--- src/rtl/muldiv_pkg.sv ---
// Shared types and op-decode helpers for the iterative multiply/divide unit.
// Op codes follow the RISC-V M-extension func3 encoding.
package muldiv_pkg;

    typedef enum logic [2:0] {
        OP_MUL    = 3'd0,
        OP_MULH   = 3'd1,
        OP_MULHSU = 3'd2,
        OP_MULHU  = 3'd3,
        OP_DIV    = 3'd4,
        OP_DIVU   = 3'd5,
        OP_REM    = 3'd6,
        OP_REMU   = 3'd7
    } md_op_e;

    typedef enum logic [1:0] {
        IDLE = 2'd0,
        CALC = 2'd1,
        FIX  = 2'd2,
        DONE = 2'd3
    } md_state_e;

    function automatic logic is_div(input md_op_e op);
        return op inside {OP_DIV, OP_DIVU, OP_REM, OP_REMU};
    endfunction

    function automatic logic is_rem(input md_op_e op);
        return op inside {OP_REM, OP_REMU};
    endfunction

    function automatic logic is_signed_a(input md_op_e op);
        return op inside {OP_MULH, OP_MULHSU, OP_DIV, OP_REM};
    endfunction

    function automatic logic is_signed_b(input md_op_e op);
        return op inside {OP_MULH, OP_DIV, OP_REM};
    endfunction

    function automatic logic hi_half(input md_op_e op);
        return op inside {OP_MULH, OP_MULHSU, OP_MULHU};
    endfunction

endpackage

--- src/rtl/muldiv_step.sv ---
// One radix-2 iteration on the {hi, lo} accumulator pair.
// Multiply: shift-add, lo holds the remaining multiplier bits.
// Divide: restoring shift-subtract, hi is the partial remainder, lo the
// dividend shifting out / quotient shifting in.
// A single WIDTH+1 bit adder serves both modes.
module muldiv_step #(
    parameter int WIDTH = 32
) (
    input  logic             mode_div,
    input  logic [WIDTH-1:0] hi,
    input  logic [WIDTH-1:0] lo,
    input  logic [WIDTH-1:0] opnd,
    output logic [WIDTH-1:0] hi_nxt,
    output logic [WIDTH-1:0] lo_nxt
);

    logic [WIDTH:0] add_x;
    logic [WIDTH:0] add_y;
    logic           add_cin;
    logic [WIDTH:0] add_sum;
    logic           neg;

    // Shared adder: add multiplicand or subtract divisor.
    always_comb begin
        if (mode_div) begin
            add_x   = {hi, lo[WIDTH-1]};
            add_y   = ~{1'b0, opnd};
            add_cin = 1'b1;
        end else begin
            add_x   = {1'b0, hi};
            add_y   = lo[0] ? {1'b0, opnd} : '0;
            add_cin = 1'b0;
        end
        add_sum = add_x + add_y + {{WIDTH{1'b0}}, add_cin};
    end

    // Shift the accumulator; in divide mode a negative difference restores.
    always_comb begin
        neg = add_sum[WIDTH];
        if (mode_div) begin
            hi_nxt = neg ? add_x[WIDTH-1:0] : add_sum[WIDTH-1:0];
            lo_nxt = {lo[WIDTH-2:0], ~neg};
        end else begin
            {hi_nxt, lo_nxt} = {add_sum, lo[WIDTH-1:1]};
        end
    end

endmodule

--- src/rtl/iter_muldiv_unit.sv ---
// Iterative radix-2 M-extension unit (MUL/MULH/MULHSU/MULHU/DIV/DIVU/REM/REMU).
// One transaction at a time: start while idle, busy until the one-cycle valid.
// Optional: define MULDIV_EARLY_OUT_EN to let multiplies leave CALC once the
// remaining multiplier bits are all zero.
//
// state | meaning
// IDLE  | waiting for start
// CALC  | WIDTH shift-add / shift-subtract iterations
// FIX   | sign correction and result select
// DONE  | valid pulse, result/div0 registered
module iter_muldiv_unit
    import muldiv_pkg::*;
#(
    parameter int WIDTH = 32
) (
    input  logic             clk,
    input  logic             rst,
    input  logic             start,
    input  md_op_e           op,
    input  logic [WIDTH-1:0] a,
    input  logic [WIDTH-1:0] b,
    input  logic             flush,
    output logic             busy,
    output logic             valid,
    output logic [WIDTH-1:0] result,
    output logic             div0
);

    localparam int               CNT_W    = $clog2(WIDTH) + 1;
    localparam logic [CNT_W-1:0] CNT_LOAD = CNT_W'(WIDTH);
    localparam logic [WIDTH-1:0] MIN_VAL  = {1'b1, {(WIDTH-1){1'b0}}};

    md_state_e          state;
    md_state_e          state_nxt;
    md_op_e             op_r;
    logic [CNT_W-1:0]   cnt;
    logic [WIDTH-1:0]   acc_hi;
    logic [WIDTH-1:0]   acc_lo;
    logic [WIDTH-1:0]   opnd;
    logic               neg_res;
    logic               neg_rem;
    logic [WIDTH-1:0]   result_r;
    logic               div0_r;

    logic               accept;
    logic               sgn_a;
    logic               sgn_b;
    logic [WIDTH-1:0]   mag_a;
    logic [WIDTH-1:0]   mag_b;
    logic               b_zero;
    logic               div_ovf;
    logic               special;
    logic [WIDTH-1:0]   special_res;

    logic [WIDTH-1:0]   step_hi;
    logic [WIDTH-1:0]   step_lo;
    logic [WIDTH-1:0]   nxt_hi;
    logic [WIDTH-1:0]   nxt_lo;
    logic               calc_done;

    logic [2*WIDTH-1:0] prod;
    logic [2*WIDTH-1:0] prod_fix;
    logic [WIDTH-1:0]   quo_fix;
    logic [WIDTH-1:0]   rem_fix;
    logic [WIDTH-1:0]   fix_res;

    // Decode the request: magnitudes, signs and the no-iteration cases.
    always_comb begin
        accept  = (state == IDLE) && start && !flush;
        sgn_a   = is_signed_a(op) && a[WIDTH-1];
        sgn_b   = is_signed_b(op) && b[WIDTH-1];
        mag_a   = sgn_a ? -a : a;
        mag_b   = sgn_b ? -b : b;
        b_zero  = (b == '0);
        div_ovf = is_div(op) && is_signed_b(op) && (a == MIN_VAL) && (b == '1);
        special = is_div(op) && (b_zero || div_ovf);
        if (b_zero) begin
            special_res = is_rem(op) ? a : '1;
        end else begin
            special_res = is_rem(op) ? '0 : MIN_VAL;
        end
    end

    muldiv_step #(
        .WIDTH (WIDTH)
    ) u_step (
        .mode_div (is_div(op_r)),
        .hi       (acc_hi),
        .lo       (acc_lo),
        .opnd     (opnd),
        .hi_nxt   (step_hi),
        .lo_nxt   (step_lo)
    );

`ifdef MULDIV_EARLY_OUT_EN
    logic [CNT_W-1:0]   cnt_rem;
    logic [WIDTH-1:0]   rem_mask;
    logic [2*WIDTH-1:0] early_acc;
    logic               early_out;

    // Multiply exits once the multiplier bits still to be consumed are zero;
    // the skipped iterations reduce to a plain right shift.
    always_comb begin
        cnt_rem   = cnt - CNT_W'(1);
        rem_mask  = (WIDTH'(1) << cnt_rem) - WIDTH'(1);
        early_acc = {step_hi, step_lo} >> cnt_rem;
        early_out = !is_div(op_r) && ((step_lo & rem_mask) == '0);
        calc_done = (cnt == CNT_W'(1)) || early_out;
        if (early_out) begin
            nxt_hi = early_acc[2*WIDTH-1:WIDTH];
            nxt_lo = early_acc[WIDTH-1:0];
        end else begin
            nxt_hi = step_hi;
            nxt_lo = step_lo;
        end
    end
`else
    // Fixed iteration count: terminal count on the down-counter.
    always_comb begin
        calc_done = (cnt == CNT_W'(1));
        nxt_hi    = step_hi;
        nxt_lo    = step_lo;
    end
`endif

    // Sign fix-up of the raw magnitude result and output half selection.
    always_comb begin
        prod     = {acc_hi, acc_lo};
        prod_fix = neg_res ? -prod : prod;
        quo_fix  = neg_res ? -acc_lo : acc_lo;
        rem_fix  = neg_rem ? -acc_hi : acc_hi;
        if (is_div(op_r)) begin
            fix_res = is_rem(op_r) ? rem_fix : quo_fix;
        end else if (hi_half(op_r)) begin
            fix_res = prod_fix[2*WIDTH-1:WIDTH];
        end else begin
            fix_res = prod_fix[WIDTH-1:0];
        end
    end

    // State register.
    always_ff @(posedge clk or negedge rst) begin
        if (!rst) begin
            state <= IDLE;
        end else begin
            state <= state_nxt;
        end
    end

    // Next-state logic; flush aborts only the working states.
    always_comb begin
        state_nxt = state;
        case (state)
            IDLE: begin
                if (start && !flush) begin
                    state_nxt = special ? DONE : CALC;
                end
            end
            CALC: begin
                if (flush) begin
                    state_nxt = IDLE;
                end else if (calc_done) begin
                    state_nxt = FIX;
                end
            end
            FIX: begin
                state_nxt = flush ? IDLE : DONE;
            end
            DONE: begin
                state_nxt = IDLE;
            end
            default: state_nxt = IDLE;
        endcase
    end

    // Status outputs decoded from the state.
    always_comb begin
        busy  = (state != IDLE);
        valid = (state == DONE);
    end

    // Operand capture, iteration, and result registration.
    always_ff @(posedge clk or negedge rst) begin
        if (!rst) begin
            op_r     <= OP_MUL;
            cnt      <= '0;
            acc_hi   <= '0;
            acc_lo   <= '0;
            opnd     <= '0;
            neg_res  <= 1'b0;
            neg_rem  <= 1'b0;
            result_r <= '0;
            div0_r   <= 1'b0;
        end else if (accept) begin
            op_r    <= op;
            cnt     <= CNT_LOAD;
            acc_hi  <= '0;
            neg_res <= sgn_a ^ sgn_b;
            neg_rem <= sgn_a;
            if (is_div(op)) begin
                acc_lo <= mag_a;
                opnd   <= mag_b;
            end else begin
                acc_lo <= mag_b;
                opnd   <= mag_a;
            end
            if (special) begin
                result_r <= special_res;
                div0_r   <= b_zero;
            end
        end else if (state == CALC) begin
            acc_hi <= nxt_hi;
            acc_lo <= nxt_lo;
            cnt    <= cnt - CNT_W'(1);
        end else if ((state == FIX) && !flush) begin
            result_r <= fix_res;
            div0_r   <= 1'b0;
        end
    end

    assign result = result_r;
    assign div0   = div0_r;

endmodule
--- config.mk ---
export PLATFORM = asap7
export DESIGN_NAME = iter_muldiv_unit
export DESIGN_NICKNAME = d
export VERILOG_FILES = /design/src/rtl/muldiv_pkg.sv /design/src/rtl/muldiv_step.sv /design/src/rtl/iter_muldiv_unit.sv
export SDC_FILE = /design/constraint.sdc
export NUM_CORES = 1
export LEC_CHECK = 0
export ABC_CLOCK_PERIOD_IN_PS = 630
export BUFFER_PORTS_ARGS = -buffer_cell BUFx2_ASAP7_75t_R
export CAP_MARGIN = 20
export CORE_UTILIZATION = 40
export CORNER = BC
export CTS_BUF_LIST = BUFx16f_ASAP7_75t_R
export CTS_CLUSTER_DIAMETER = 30
export DETAILED_ROUTE_END_ITERATION = 12
export GPL_TIMING_DRIVEN = 0
export PLACE_DENSITY = 0.64
export SLEW_MARGIN = 20
export SYNTH_ARGS = -nofsm -noshare
export SYNTH_HDL_FRONTEND = slang
export SYNTH_SLANG_ARGS = --single-unit
--- constraint.sdc ---
# times in ps, capacitances in fF
create_clock -name clk -period 630 [get_ports clk]
set_clock_uncertainty 20 [all_clocks]
set_input_delay 31.5 -clock clk [delete_from_list [all_inputs] [get_ports clk]]
set_output_delay 31.5 -clock clk [all_outputs]
set_load 2 [all_outputs]
==> results of run 1 <==
state kept, by name (all words and copies together) (netlist names):
| name | cells |
|---|---|
| acc_hi | 32 |
| acc_lo | 32 |
| result | 32 |
| cnt | 6 |
| neg_res | 1 |
| neg_rem | 1 |
| div0 | 1 |
| op_r | 3 |
| state | 2 |
| opnd | 32 |
cells by family (layout without fill, tap and decap cells):
kind of cell / Yosys count / in the layout / share of synthesized area [%]
AND/OR/NAND/NOR: 663 / 663 / 23.7
other: 1 / 142 / 0.0173
flip-flops: 142 / 142 / 21.3
adder cells (fa/ha/maj): 5 / 5 / 0.317
AO/OA/AOI/OAI: 763 / 763 / 34.4
XOR/XNOR: 196 / 196 / 12.4
buffers and inverters: 330 / 509 / 7.84
metal layers:
layer,up-vias,track usage (%)
M1,8033,-
M2,12900,33.3
M3,2536,29.0
M4,302,5.70
M5,8,4.09
M6,2,0
M7,-,0.137
placed cells by master, fill, tap and decap left out, types with 25 or more instances in the layout:
cell type / synthesis / final
OR3x1: 116 / 116
AND2x2: 113 / 113
AOI21x1: 43 / 43
XNOR2x2: 153 / 153
AO32x1: 27 / 27
AO221x1: 61 / 61
NAND2x1: 148 / 148
BUFx2: 182 / 321
TIEHIx1: 1 / 142
NOR2x1: 54 / 54
AND4x1: 25 / 25
OAI21x1: 63 / 63
OA21x2: 141 / 141
XOR2x2: 43 / 43
DFFASRHQNx1: 142 / 142
OA211x2: 99 / 99
OR2x2: 41 / 41
INVx1: 146 / 148
AO21x1: 236 / 236
AND3x1: 116 / 116
stage by stage:
stage                     cell area, um2  hold slack [ps]  power, mW  setup TNS, ps  instances
after global routing                 283             3.08       3.57              0       2604
after detailed placement             272             20.5       3.00          -1743       2529
after floorplan                      259            -5.40       2.61              0       2241
after CTS                            283           0.0523       3.45              0       2606
final                                283            0.373       3.50              0       2604
after global placement               272             19.9       2.99          -1788       2527
worst max-delay path: cells and delay by family (launching register included):
family          cells  cell delay (ps)
compound gates      8              189
simple gates        3               52
flops               1               42
buf+inv             7              230
fa+ha+maj           2               35
final timing paths:
path / from / to / slack, ps / cells past startpoint
setup / recovery: op_r[2] / acc_hi[19] / 14 / 20
setup reg to reg: op_r[2] / acc_hi[19] / 14 / 20
min in group asynchronous: rst / acc_lo[10] / 6 / 5
max in group asynchronous: rst / result[23] / 492 / 5
hold reg to reg: result[19] / result[19] / 21 / 1
hold / removal: a[7] / acc_lo[7] / 0.4 / 4
power breakdown:
group	switching [mW]	leakage [nW]	internal, mW
clock network	0.182	6.38	0.260
registers	0.108	15.9	0.449
logic	1.32	151	1.18
layout make-up:
type,count,area (um2),area share [%]
flip-flops and latches,142,53.8,19.1
well taps,184,5.37,1.90
repair buffers,154,11.8,4.16
clock inverters,15,1.60,0.568
inverters,147,6.44,2.28
clock buffers,17,5.45,1.93
plain buffers,176,13.0,4.60
tie cells,142,6.21,2.20
multi-input cells,1627,179,63.3
repair_timing:
item / in CTS / in global routing
resized for setup: 7 / 1
setup endpoints to repair: 33 / 22
hold buffers: 50 / 0
endpoints found under the hold margin: 76 / 0
==> impl_metrics.py, run 1 <==
metrics = {
    "outcome": {
        "status": "finished clean",
    },
    "route": {
        "route.layer.m2.wl_um": 3060,
        "drtPass1Iterations": 4,
        "wl_per_cell_um": 3.55,
        "m4_length_um": 1450,
        "drc_errors": 0,
        "ant_nets": 0,
        "wirelength_um": 9250,
        "wl_m3_um": 4370,
        "highest_layer": "M7",
        "drtIter0Drc": 815,
        "vias": 23800,
        "via_per_inst": 9.14,
    },
    "sta": {
        "max_slew.worst_pin.slew_ps": 194,
        "fin_crit_sh_pct": 97.7,
        "setup_viol": 0,
        "finalHoldViolations": 0,
        "period_minus_slack_ps": 616,
        "timing.fmax_ghz": 1.62,
        "drv_slew": 0,
        "slew_headroom_pct": 39.3,
        "rsz0062_at_grt": "false",
        "fin_ws_ps": 14.3,
    },
    "yosys": {
        "synthArstFlopShare_pct": 100,
        "synth_area_leader_cell": "DFFASRHQNx1",
        "synth_ff_type": "DFFASRHQNx1",
        "synth_seq_cells": 142,
        "synthesis.instances": 2100,
        "ys_warn_count": 1,
        "yosysUniqueCellTypes": 43,
        "syn_area_um2": 253,
        "netlist.area_leader.share_pct": 21.3,
        "yosysMostFrequentCell": "AO21x1",
        "synth_common_cells": "236 x AO21x1, 182 x BUFx2, 153 x XNOR2x2",
        "avgSynthCellArea_um2": 0.120,
        "synth.area.top_cells": "DFFASRHQNx1 21%, XNOR2x2 9.7%, AO21x1 8.2%, OA21x2 5.7%, BUFx2 5.3%",
        "yosysSeqAreaShare_pct": 21.3,
    },
    "global_routing": {
        "grt_pass1_wl_um": 12900,
        "grt_max_degree": 50,
        "grt_pass1_vias": 19900,
        "overflow": 0,
        "grt_usage_pct": 14.8,
    },
    "critical_path": {
        "start_kind": "flip-flop",
        "cp.arrival_ps": 627,
        "crit_type": "flip-flop to flip-flop",
        "crit_path_max_fanout": 28,
        "required_ps": 641,
        "cp_slowest_cell": "BUFx2",
        "cpMostUsedCell": "BUFx2",
        "endpoint_kind": "flip-flop",
        "slowest_delay_ps": 47,
        "worstPathCellList": "BUFx2, BUFx2, BUFx4f, BUFx2, NAND2x1, OA21x2, FAx1, INVx1, FAx1, AO221x1, AO21x1, OA211x2, OA211x2, NOR2x1, OA21x2, BUFx2, NAND2x1, BUFx2, AO221x1, OAI21x1",
    },
    "power_and_ir_drop": {
        "leakagePower_nw": 173,
        "powerDensity_mw_per_mm2": 12400,
        "vdd_drop_max_uv": 3120,
    },
    "flow_run": {
        "timing.max_cap.violations": 0,
    },
    "floorplanning": {
        "io_pins": 106,
        "core-area_um2": 622,
        "die_area_um2": 736,
        "die_h_um": 27.1,
        "rows": 92,
        "die_w_um": 27.1,
        "initial_core_util_pct": 40.6,
    },
    "place": {
        "place.gp.congestion": 0.679,
        "numPortBuffers": 102,
        "dp_slack_ps": -72.0,
        "hpwl_um": 7330,
    },
    "final_layout": {
        "drive_above_1_share_pct": 41.0,
        "final_core_util_pct": 45.4,
        "n_fill_cell": 3215,
        "n_antenna_cell": 0,
        "nets": 2480,
        "area_delta_synth_final_pct": 11.9,
    },
    "hold_path": {
        "hold_path.class": "input port to flip-flop",
    },
    "clock_network": {
        "clk_pin_slew_ps": 12,
        "cts_sinks": 142,
        "cts_buffers": 17,
        "htreeDepth": 4,
        "cts_tree": "done",
        "post-cts-setup-buffers": 0,
        "clockBufferDepth": 2,
        "clk_latency_ps": 55,
        "cts-root-buf": "BUFx16f",
    },
}
(Power assumes the default switching activity.)
==> run 2: changes to the inputs <==
CORE_ASPECT_RATIO = 1.5   (was unset)
GPL_TIMING_DRIVEN = unset   (was 0)
==> run 2 against run 1 <==
Die area is 0.28% higher. Via count is 7.9% lower. Global-route usage is 2.5 points lower. Sequential power is 28% higher. Combinational power is 11% lower. Count of clock-buffer cells in the layout stayed put. Wire length is 17% lower. Worst hold slack better by 0.49 ps. Largest power group unchanged. Highest routed layer is now M5.
==> impl_metrics.py, run 2 (synthesis results as in run 1) <==
metrics = {
    "place": {
        "dp_slack_ps": 125,
        "dpl_cell_area_um2": 262,
        "place.gp.congestion": 0.627,
        "hpwl_um": 5800,
        "place_inst": 2410,
        "numPortBuffers": 105,
    },
    "clock_network": {
        "cts_sinks": 142,
        "clk_pin_slew_ps": 11,
        "htreeDepth": 4,
        "clockBufferDepth": 2,
        "cts_resized": 0,
        "cts_buffers": 17,
        "post-cts-setup-buffers": 0,
        "clk_latency_ps": 54,
        "cts-root-buf": "BUFx16f",
        "cts_tree": "done",
    },
    "final_layout": {
        "n_fill_cell": 3173,
        "nets": 2363,
        "mostFrequentLayoutCells": "236 x AO21x1, 191 x BUFx2, 153 x XNOR2x2",
        "area_delta_synth_final_pct": 9.22,
        "final_cells": 2529,
        "drive_above_1_share_pct": 38.2,
        "final_core_util_pct": 44.2,
        "mostFrequentLayoutCell": "AO21x1",
        "final_cell_area_um2": 276,
        "n_antenna_cell": 0,
    },
    "power_and_ir_drop": {
        "power_frac_comb_pct": 65.5,
        "clkPwrFrac_pct": 13.5,
        "powerDensity_mw_per_mm2": 12300,
        "intPower_mw": 1.86,
        "power.total_mw": 3.40,
        "vdd_drop_max_uv": 4350,
        "switching_share_pct": 45.2,
        "leakagePower_nw": 167,
        "power_frac_seq_pct": 20.9,
        "switchingPower_mw": 1.53,
    },
    "floorplanning": {
        "core-area_um2": 624,
        "rows": 113,
        "die_area_um2": 738,
        "die_w_um": 22.5,
        "io_pins": 106,
        "initial_core_util_pct": 40.4,
        "die_h_um": 32.8,
    },
    "global_routing": {
        "overflow": 0,
        "grt_usage_pct": 12.2,
        "grt_pass1_vias": 19100,
        "grt_max_degree": 81,
        "grt_pass1_wl_um": 11200,
    },
    "route": {
        "via_per_inst": 8.67,
        "drc_errors": 0,
        "drtPass1Iterations": 6,
        "drtIter0Drc": 589,
        "wirelength_um": 7700,
        "ant_nets": 0,
        "wl_per_cell_um": 3.04,
        "vias": 21900,
    },
    "flow_run": {
        "timing.max_cap.violations": 0,
    },
    "outcome": {
        "status": "finished clean",
    },
    "critical_path": {
        "required_ps": 649,
        "worstPathCellList": "BUFx6f, BUFx6f, AND2x2, AO21x1, AO21x1, MAJx2, OA31x2, OA21x2, OR3x1, INVx1, AOI22x1, NAND2x1, BUFx3, AO221x1, OAI21x1",
        "crit_type": "flip-flop to flip-flop",
        "crit_path_max_fanout": 79,
        "cp_slowest_cell": "DFFASRHQNx1",
        "start_kind": "flip-flop",
        "slowest_delay_ps": 50,
        "cp.arrival_ps": 549,
        "endpoint_kind": "flip-flop",
    },
    "sta": {
        "fin_crit_sh_pct": 84.1,
        "fin_ws_ps": 100,
        "worst_hold_slack_ps": 0.862,
        "rsz0062_at_grt": "false",
        "finalSetupTns_ps": 0,
        "period_minus_slack_ps": 530,
        "max_slew.worst_pin.slew_ps": 222,
        "slew_headroom_pct": 30.8,
        "drv_slew": 0,
        "setup_viol": 0,
        "finalHoldViolations": 0,
        "timing.fmax_ghz": 1.89,
    },
    "hold_path": {
        "hold_path.class": "input port to async pin",
    },
}
-- run 2: cell types whose count changed in the layout (fill, tap and decap cells not counted), moves of 2 or more --
| cell | change |
|---|---|
| BUFx2 | -130 |
| BUFx3 | +13 |
| BUFx6f | +6 |
| INVx2 | -4 |
| INVx5 | +4 |
| INVx1 | -3 |
| BUFx16f | -2 |
| BUFx4 | -2 |
| BUFx4f | -2 |
| CKINVDCx6p67 | +2 |
| INVx4 | +2 |
-- run 2: power by group through the flow --
stage | Combinational (mW) | Clock (mW) | Sequential (mW)
after global routing | 2.29 | 0.472 | 0.721
after global placement | 2.16 | 0 | 0.708
after floorplan | 2.07 | 0 | 0.539
after detailed placement | 2.17 | 0 | 0.712
after CTS | 2.20 | 0.462 | 0.706
final | 2.23 | 0.460 | 0.712
-- run 2: routing by layer --
layer	wire [um]	vias up	track usage [%]	part of all wire, %
M1	-	7799	-	-
M2	2450	12300	24.4	32
M3	4180	1600	27.8	54
M4	639	180	1.90	8.3
M5	430	0	4.77	5.6
M6	0	0	0	0
M7	0	-	0	0
-- run 2: what timing repair did --
action,in CTS,in global routing
hold endpoints to repair,90,0
endpoints found under the setup margin,0,0
hold buffers,87,0
-- run 2: path summary, 6_finish.rpt --
check / cells after the start / slack (ps) / from / to
worst min register to register: 1 / 19 / result[19] / result[19]
worst max register to register: 15 / 100 / op_r[2] / acc_hi[4]
min in group clk: 3 / 4 / b[18] / acc_lo[18]
worst max-delay path: 15 / 100 / op_r[2] / acc_hi[4]
worst min-delay path: 4 / 0.9 / rst / acc_lo[29]
max in group asynchronous: 5 / 446 / rst / opnd[21]
-- run 2: critical path, delay by kind of cell, from the launching register on --
| family | cells | cell delay (ps) |
|---|---|---|
| DFF | 1 | 50 |
| buffers and inverters | 4 | 111 |
| and+or+nand+nor | 3 | 98 |
| adders and majority gates | 1 | 26 |
| AOI/OAI and AO/OA | 7 | 155 |
-- run 2: area by class of cell --
type | count | area [um2] | share of cell area, %
Clock buffer | 17 | 5.45 | 1.98
Tie cell | 142 | 6.21 | 2.25
Clock inverter | 15 | 2.17 | 0.788
Inverter | 147 | 6.47 | 2.35
Timing Repair Buffer | 213 | 16.2 | 5.87
Multi-Input combinational cell | 1627 | 179 | 64.9
Tap cell | 226 | 6.59 | 2.39
Sequential cell | 142 | 53.8 | 19.5
==> run 3: changes to the inputs <==
ABC_AREA = 1   (was unset)
ABC_CLOCK_PERIOD_IN_PS = 540   (was 630)
clock period = 540 ps   (was 630 ps; I/O delays follow)
==> run 3 against run 2 <==
Critical path depth stayed put. Fmax is 0.32% higher. Wire length is 16% higher. Final cell count is 22% higher. Worst hold slack better by 0.48 ps. Worst setup slack worse by 88 ps. Design area is 15% higher. Sequential share of layout area is 2.5 points lower. Via count is 8.5% higher. Flip-flop and latch count stayed put. Register-to-register slack worse by 88 ps. Non-clock buffer count is 51 higher. Critical path type unchanged. Critical endpoint unchanged.
==> impl_metrics.py, run 3 <==
metrics = {
    "sta": {
        "max_slew.worst_pin.slew_ps": 233,
        "setup_viol": 0,
        "fin_ws_ps": 11.7,
        "timing.fmax_ghz": 1.89,
        "drv_slew": 0,
        "finalHoldViolations": 0,
        "finalSetupTns_ps": 0,
        "worst_hold_slack_ps": 1.34,
        "slew_headroom_pct": 27.2,
        "fin_crit_sh_pct": 97.8,
        "period_minus_slack_ps": 528,
        "rsz0062_at_grt": "false",
    },
    "clock_network": {
        "clk_latency_ps": 56,
        "clockBufferDepth": 2,
        "cts_resized": 0,
        "post-cts-setup-buffers": 0,
        "clk_pin_slew_ps": 11,
        "htreeDepth": 4,
        "cts_tree": "done",
        "holdBufCountCts": 127,
        "cts-root-buf": "BUFx16f",
        "cts_buffers": 17,
        "cts_sinks": 142,
    },
    "floorplanning": {
        "die_h_um": 34.8,
        "rows": 121,
        "initial_core_util_pct": 40.3,
        "io_pins": 106,
        "core-area_um2": 711,
        "die_area_um2": 829,
        "die_w_um": 23.8,
    },
    "route": {
        "vias": 23800,
        "ant_nets": 0,
        "via_per_inst": 7.71,
        "route.layer.m2.wl_um": 2610,
        "wl_m3_um": 5080,
        "wl_per_cell_um": 2.89,
        "wirelength_um": 8930,
        "m4_length_um": 603,
        "drc_errors": 0,
        "drtPass1Iterations": 4,
        "drtIter0Drc": 459,
    },
    "yosys": {
        "synth_ff_type": "DFFASRHQNx1",
        "yosysSeqAreaShare_pct": 18.8,
        "synth_area_leader_cell": "DFFASRHQNx1",
        "netlist.area_leader.share_pct": 18.8,
        "synthesis.instances": 2543,
        "yosysMostFrequentCell": "NAND2x1",
        "avgSynthCellArea_um2": 0.113,
        "synth.area.top_cells": "DFFASRHQNx1 19%, NAND2x1 12%, OAI21x1 10%, XOR2x2 7.6%, NOR2x1 7.1%",
        "ys_warn_count": 1,
        "syn_area_um2": 286,
        "yosysUniqueCellTypes": 42,
        "synthArstFlopShare_pct": 100,
        "synth_seq_cells": 142,
        "synth_common_cells": "408 x NAND2x1, 338 x INVx1, 255 x OAI21x1",
    },
    "final_layout": {
        "drive_above_1_share_pct": 24.2,
        "n_fill_cell": 3628,
        "mostFrequentLayoutCells": "408 x NAND2x1, 339 x INVx1, 255 x OAI21x1",
        "final-seq-area_um2": 53.8,
        "final_core_util_pct": 44.5,
        "nets": 2904,
        "n_antenna_cell": 0,
        "mostFrequentLayoutCell": "NAND2x1",
        "area_delta_synth_final_pct": 10.5,
        "multi_input_area_um2": 207,
    },
    "place": {
        "numPortBuffers": 105,
        "hpwl_um": 7300,
        "dp_slack_ps": 55.7,
        "place.gp.congestion": 0.637,
    },
    "critical_path": {
        "crit_type": "flip-flop to flip-flop",
        "crit_path_max_fanout": 74,
        "endpoint_kind": "flip-flop",
        "start_kind": "flip-flop",
        "required_ps": 553,
        "r2r_start": "op_r[2]",
        "cp.arrival_ps": 542,
        "startpoint": "op_r[2]",
    },
    "global_routing": {
        "grt_usage_pct": 12.9,
        "grt_pass1_vias": 21700,
        "grt_max_degree": 89,
        "overflow": 0,
        "grt_pass1_wl_um": 12900,
    },
    "flow_run": {
        "timing.max_cap.violations": 0,
    },
    "hold_path": {
        "hold_path.class": "input port to flip-flop",
        "min_from": "b[18]",
    },
    "outcome": {
        "status": "finished clean",
    },
}
==> run 3: cell types whose count changed in the layout (fill, tap and decap cells not counted), moves of 40 or more <==
cell	previous run	this run
INVx1	145	339
NOR2x1	54	232
OR3x1	116	4
NAND3x1	1	53
NAND2x1	148	408
OAI21x1	63	255
BUFx2	191	231
AND3x1	116	74
XNOR2x2	153	25
AOI21x1	43	174
AO21x1	236	159
XOR2x2	43	136
OA21x2	141	67
OA211x2	99	3
==> run 3: kinds of logic after synthesis <==
family                   Yosys count  synth area share (%)
AO/OA/AOI/OAI                    761                  29.9
XOR/XNOR                         161                  9.02
adder cells (fa/ha/maj)            3                 0.188
buffers and inverters            478                  9.02
flip-flops                       142                  18.8
other                              1                0.0153
AND/OR/NAND/NOR                  997                  33.0
==> run 3: final timing paths <==
path	slack (ps)	cells after the start	endpoint
setup / recovery	12	15	acc_hi[4]
hold / removal	1	4	acc_lo[18]
setup reg to reg	12	15	acc_hi[4]
hold reg to reg	20	1	result[3]
max in group asynchronous	411	5	acc_lo[8]
min in group asynchronous	11	5	result[11]
==> run 3: cell type report <==
| class | count | share of cell area (%) |
|---|---|---|
| timing repair buffer | 264 | 6.36 |
| multi-input combinational | 1922 | 65.3 |
| clock inverter | 15 | 0.636 |
| tie | 142 | 1.96 |
| sequential | 142 | 17.0 |
| inverter | 342 | 4.76 |
| clock buffer | 17 | 1.72 |
| tap | 242 | 2.23 |
==> run 3: critical path: stages (launching register included) <==
cell and delay [ps]:
DFFASRHQNx1 61, BUFx6f 38, BUFx3 50, NAND2x1 15, OA21x2 24, XNOR2x2 28
NOR2x1 19, NAND2x2 19, OAI21x1 11, AOI21x1 26, INVx2 12, OAI21x1 30
NAND2x2 45, NAND2x1 25, AOI21x1 12, OAI21x1 11
==> run 3: metrics by stage <==
| stage | cell area (um2) | instances |
|---|---|---|
| after floorplan | 292 | 2684 |
| after global placement | 300 | 2927 |
| after detailed placement | 300 | 2927 |
| after CTS | 316 | 3086 |
| after global routing | 316 | 3086 |
| final | 316 | 3086 |
==> run 3: metal layers <==
| metal | track usage [%] | up-vias | share of wire [%] |
|---|---|---|---|
| M7 | 0 | - | 0 |
| M6 | 0 | 0 | 0 |
| M5 | 6.23 | 0 | 7.1 |
| M4 | 1.82 | 269 | 6.8 |
| M3 | 30.8 | 1462 | 57 |
| M2 | 23.0 | 13300 | 29 |
| M1 | - | 8783 | - |
Power of run 3 is left out: the tool's default activity adds up to more than one toggle a clock period on the data nets, which glitch-free logic cannot reach.
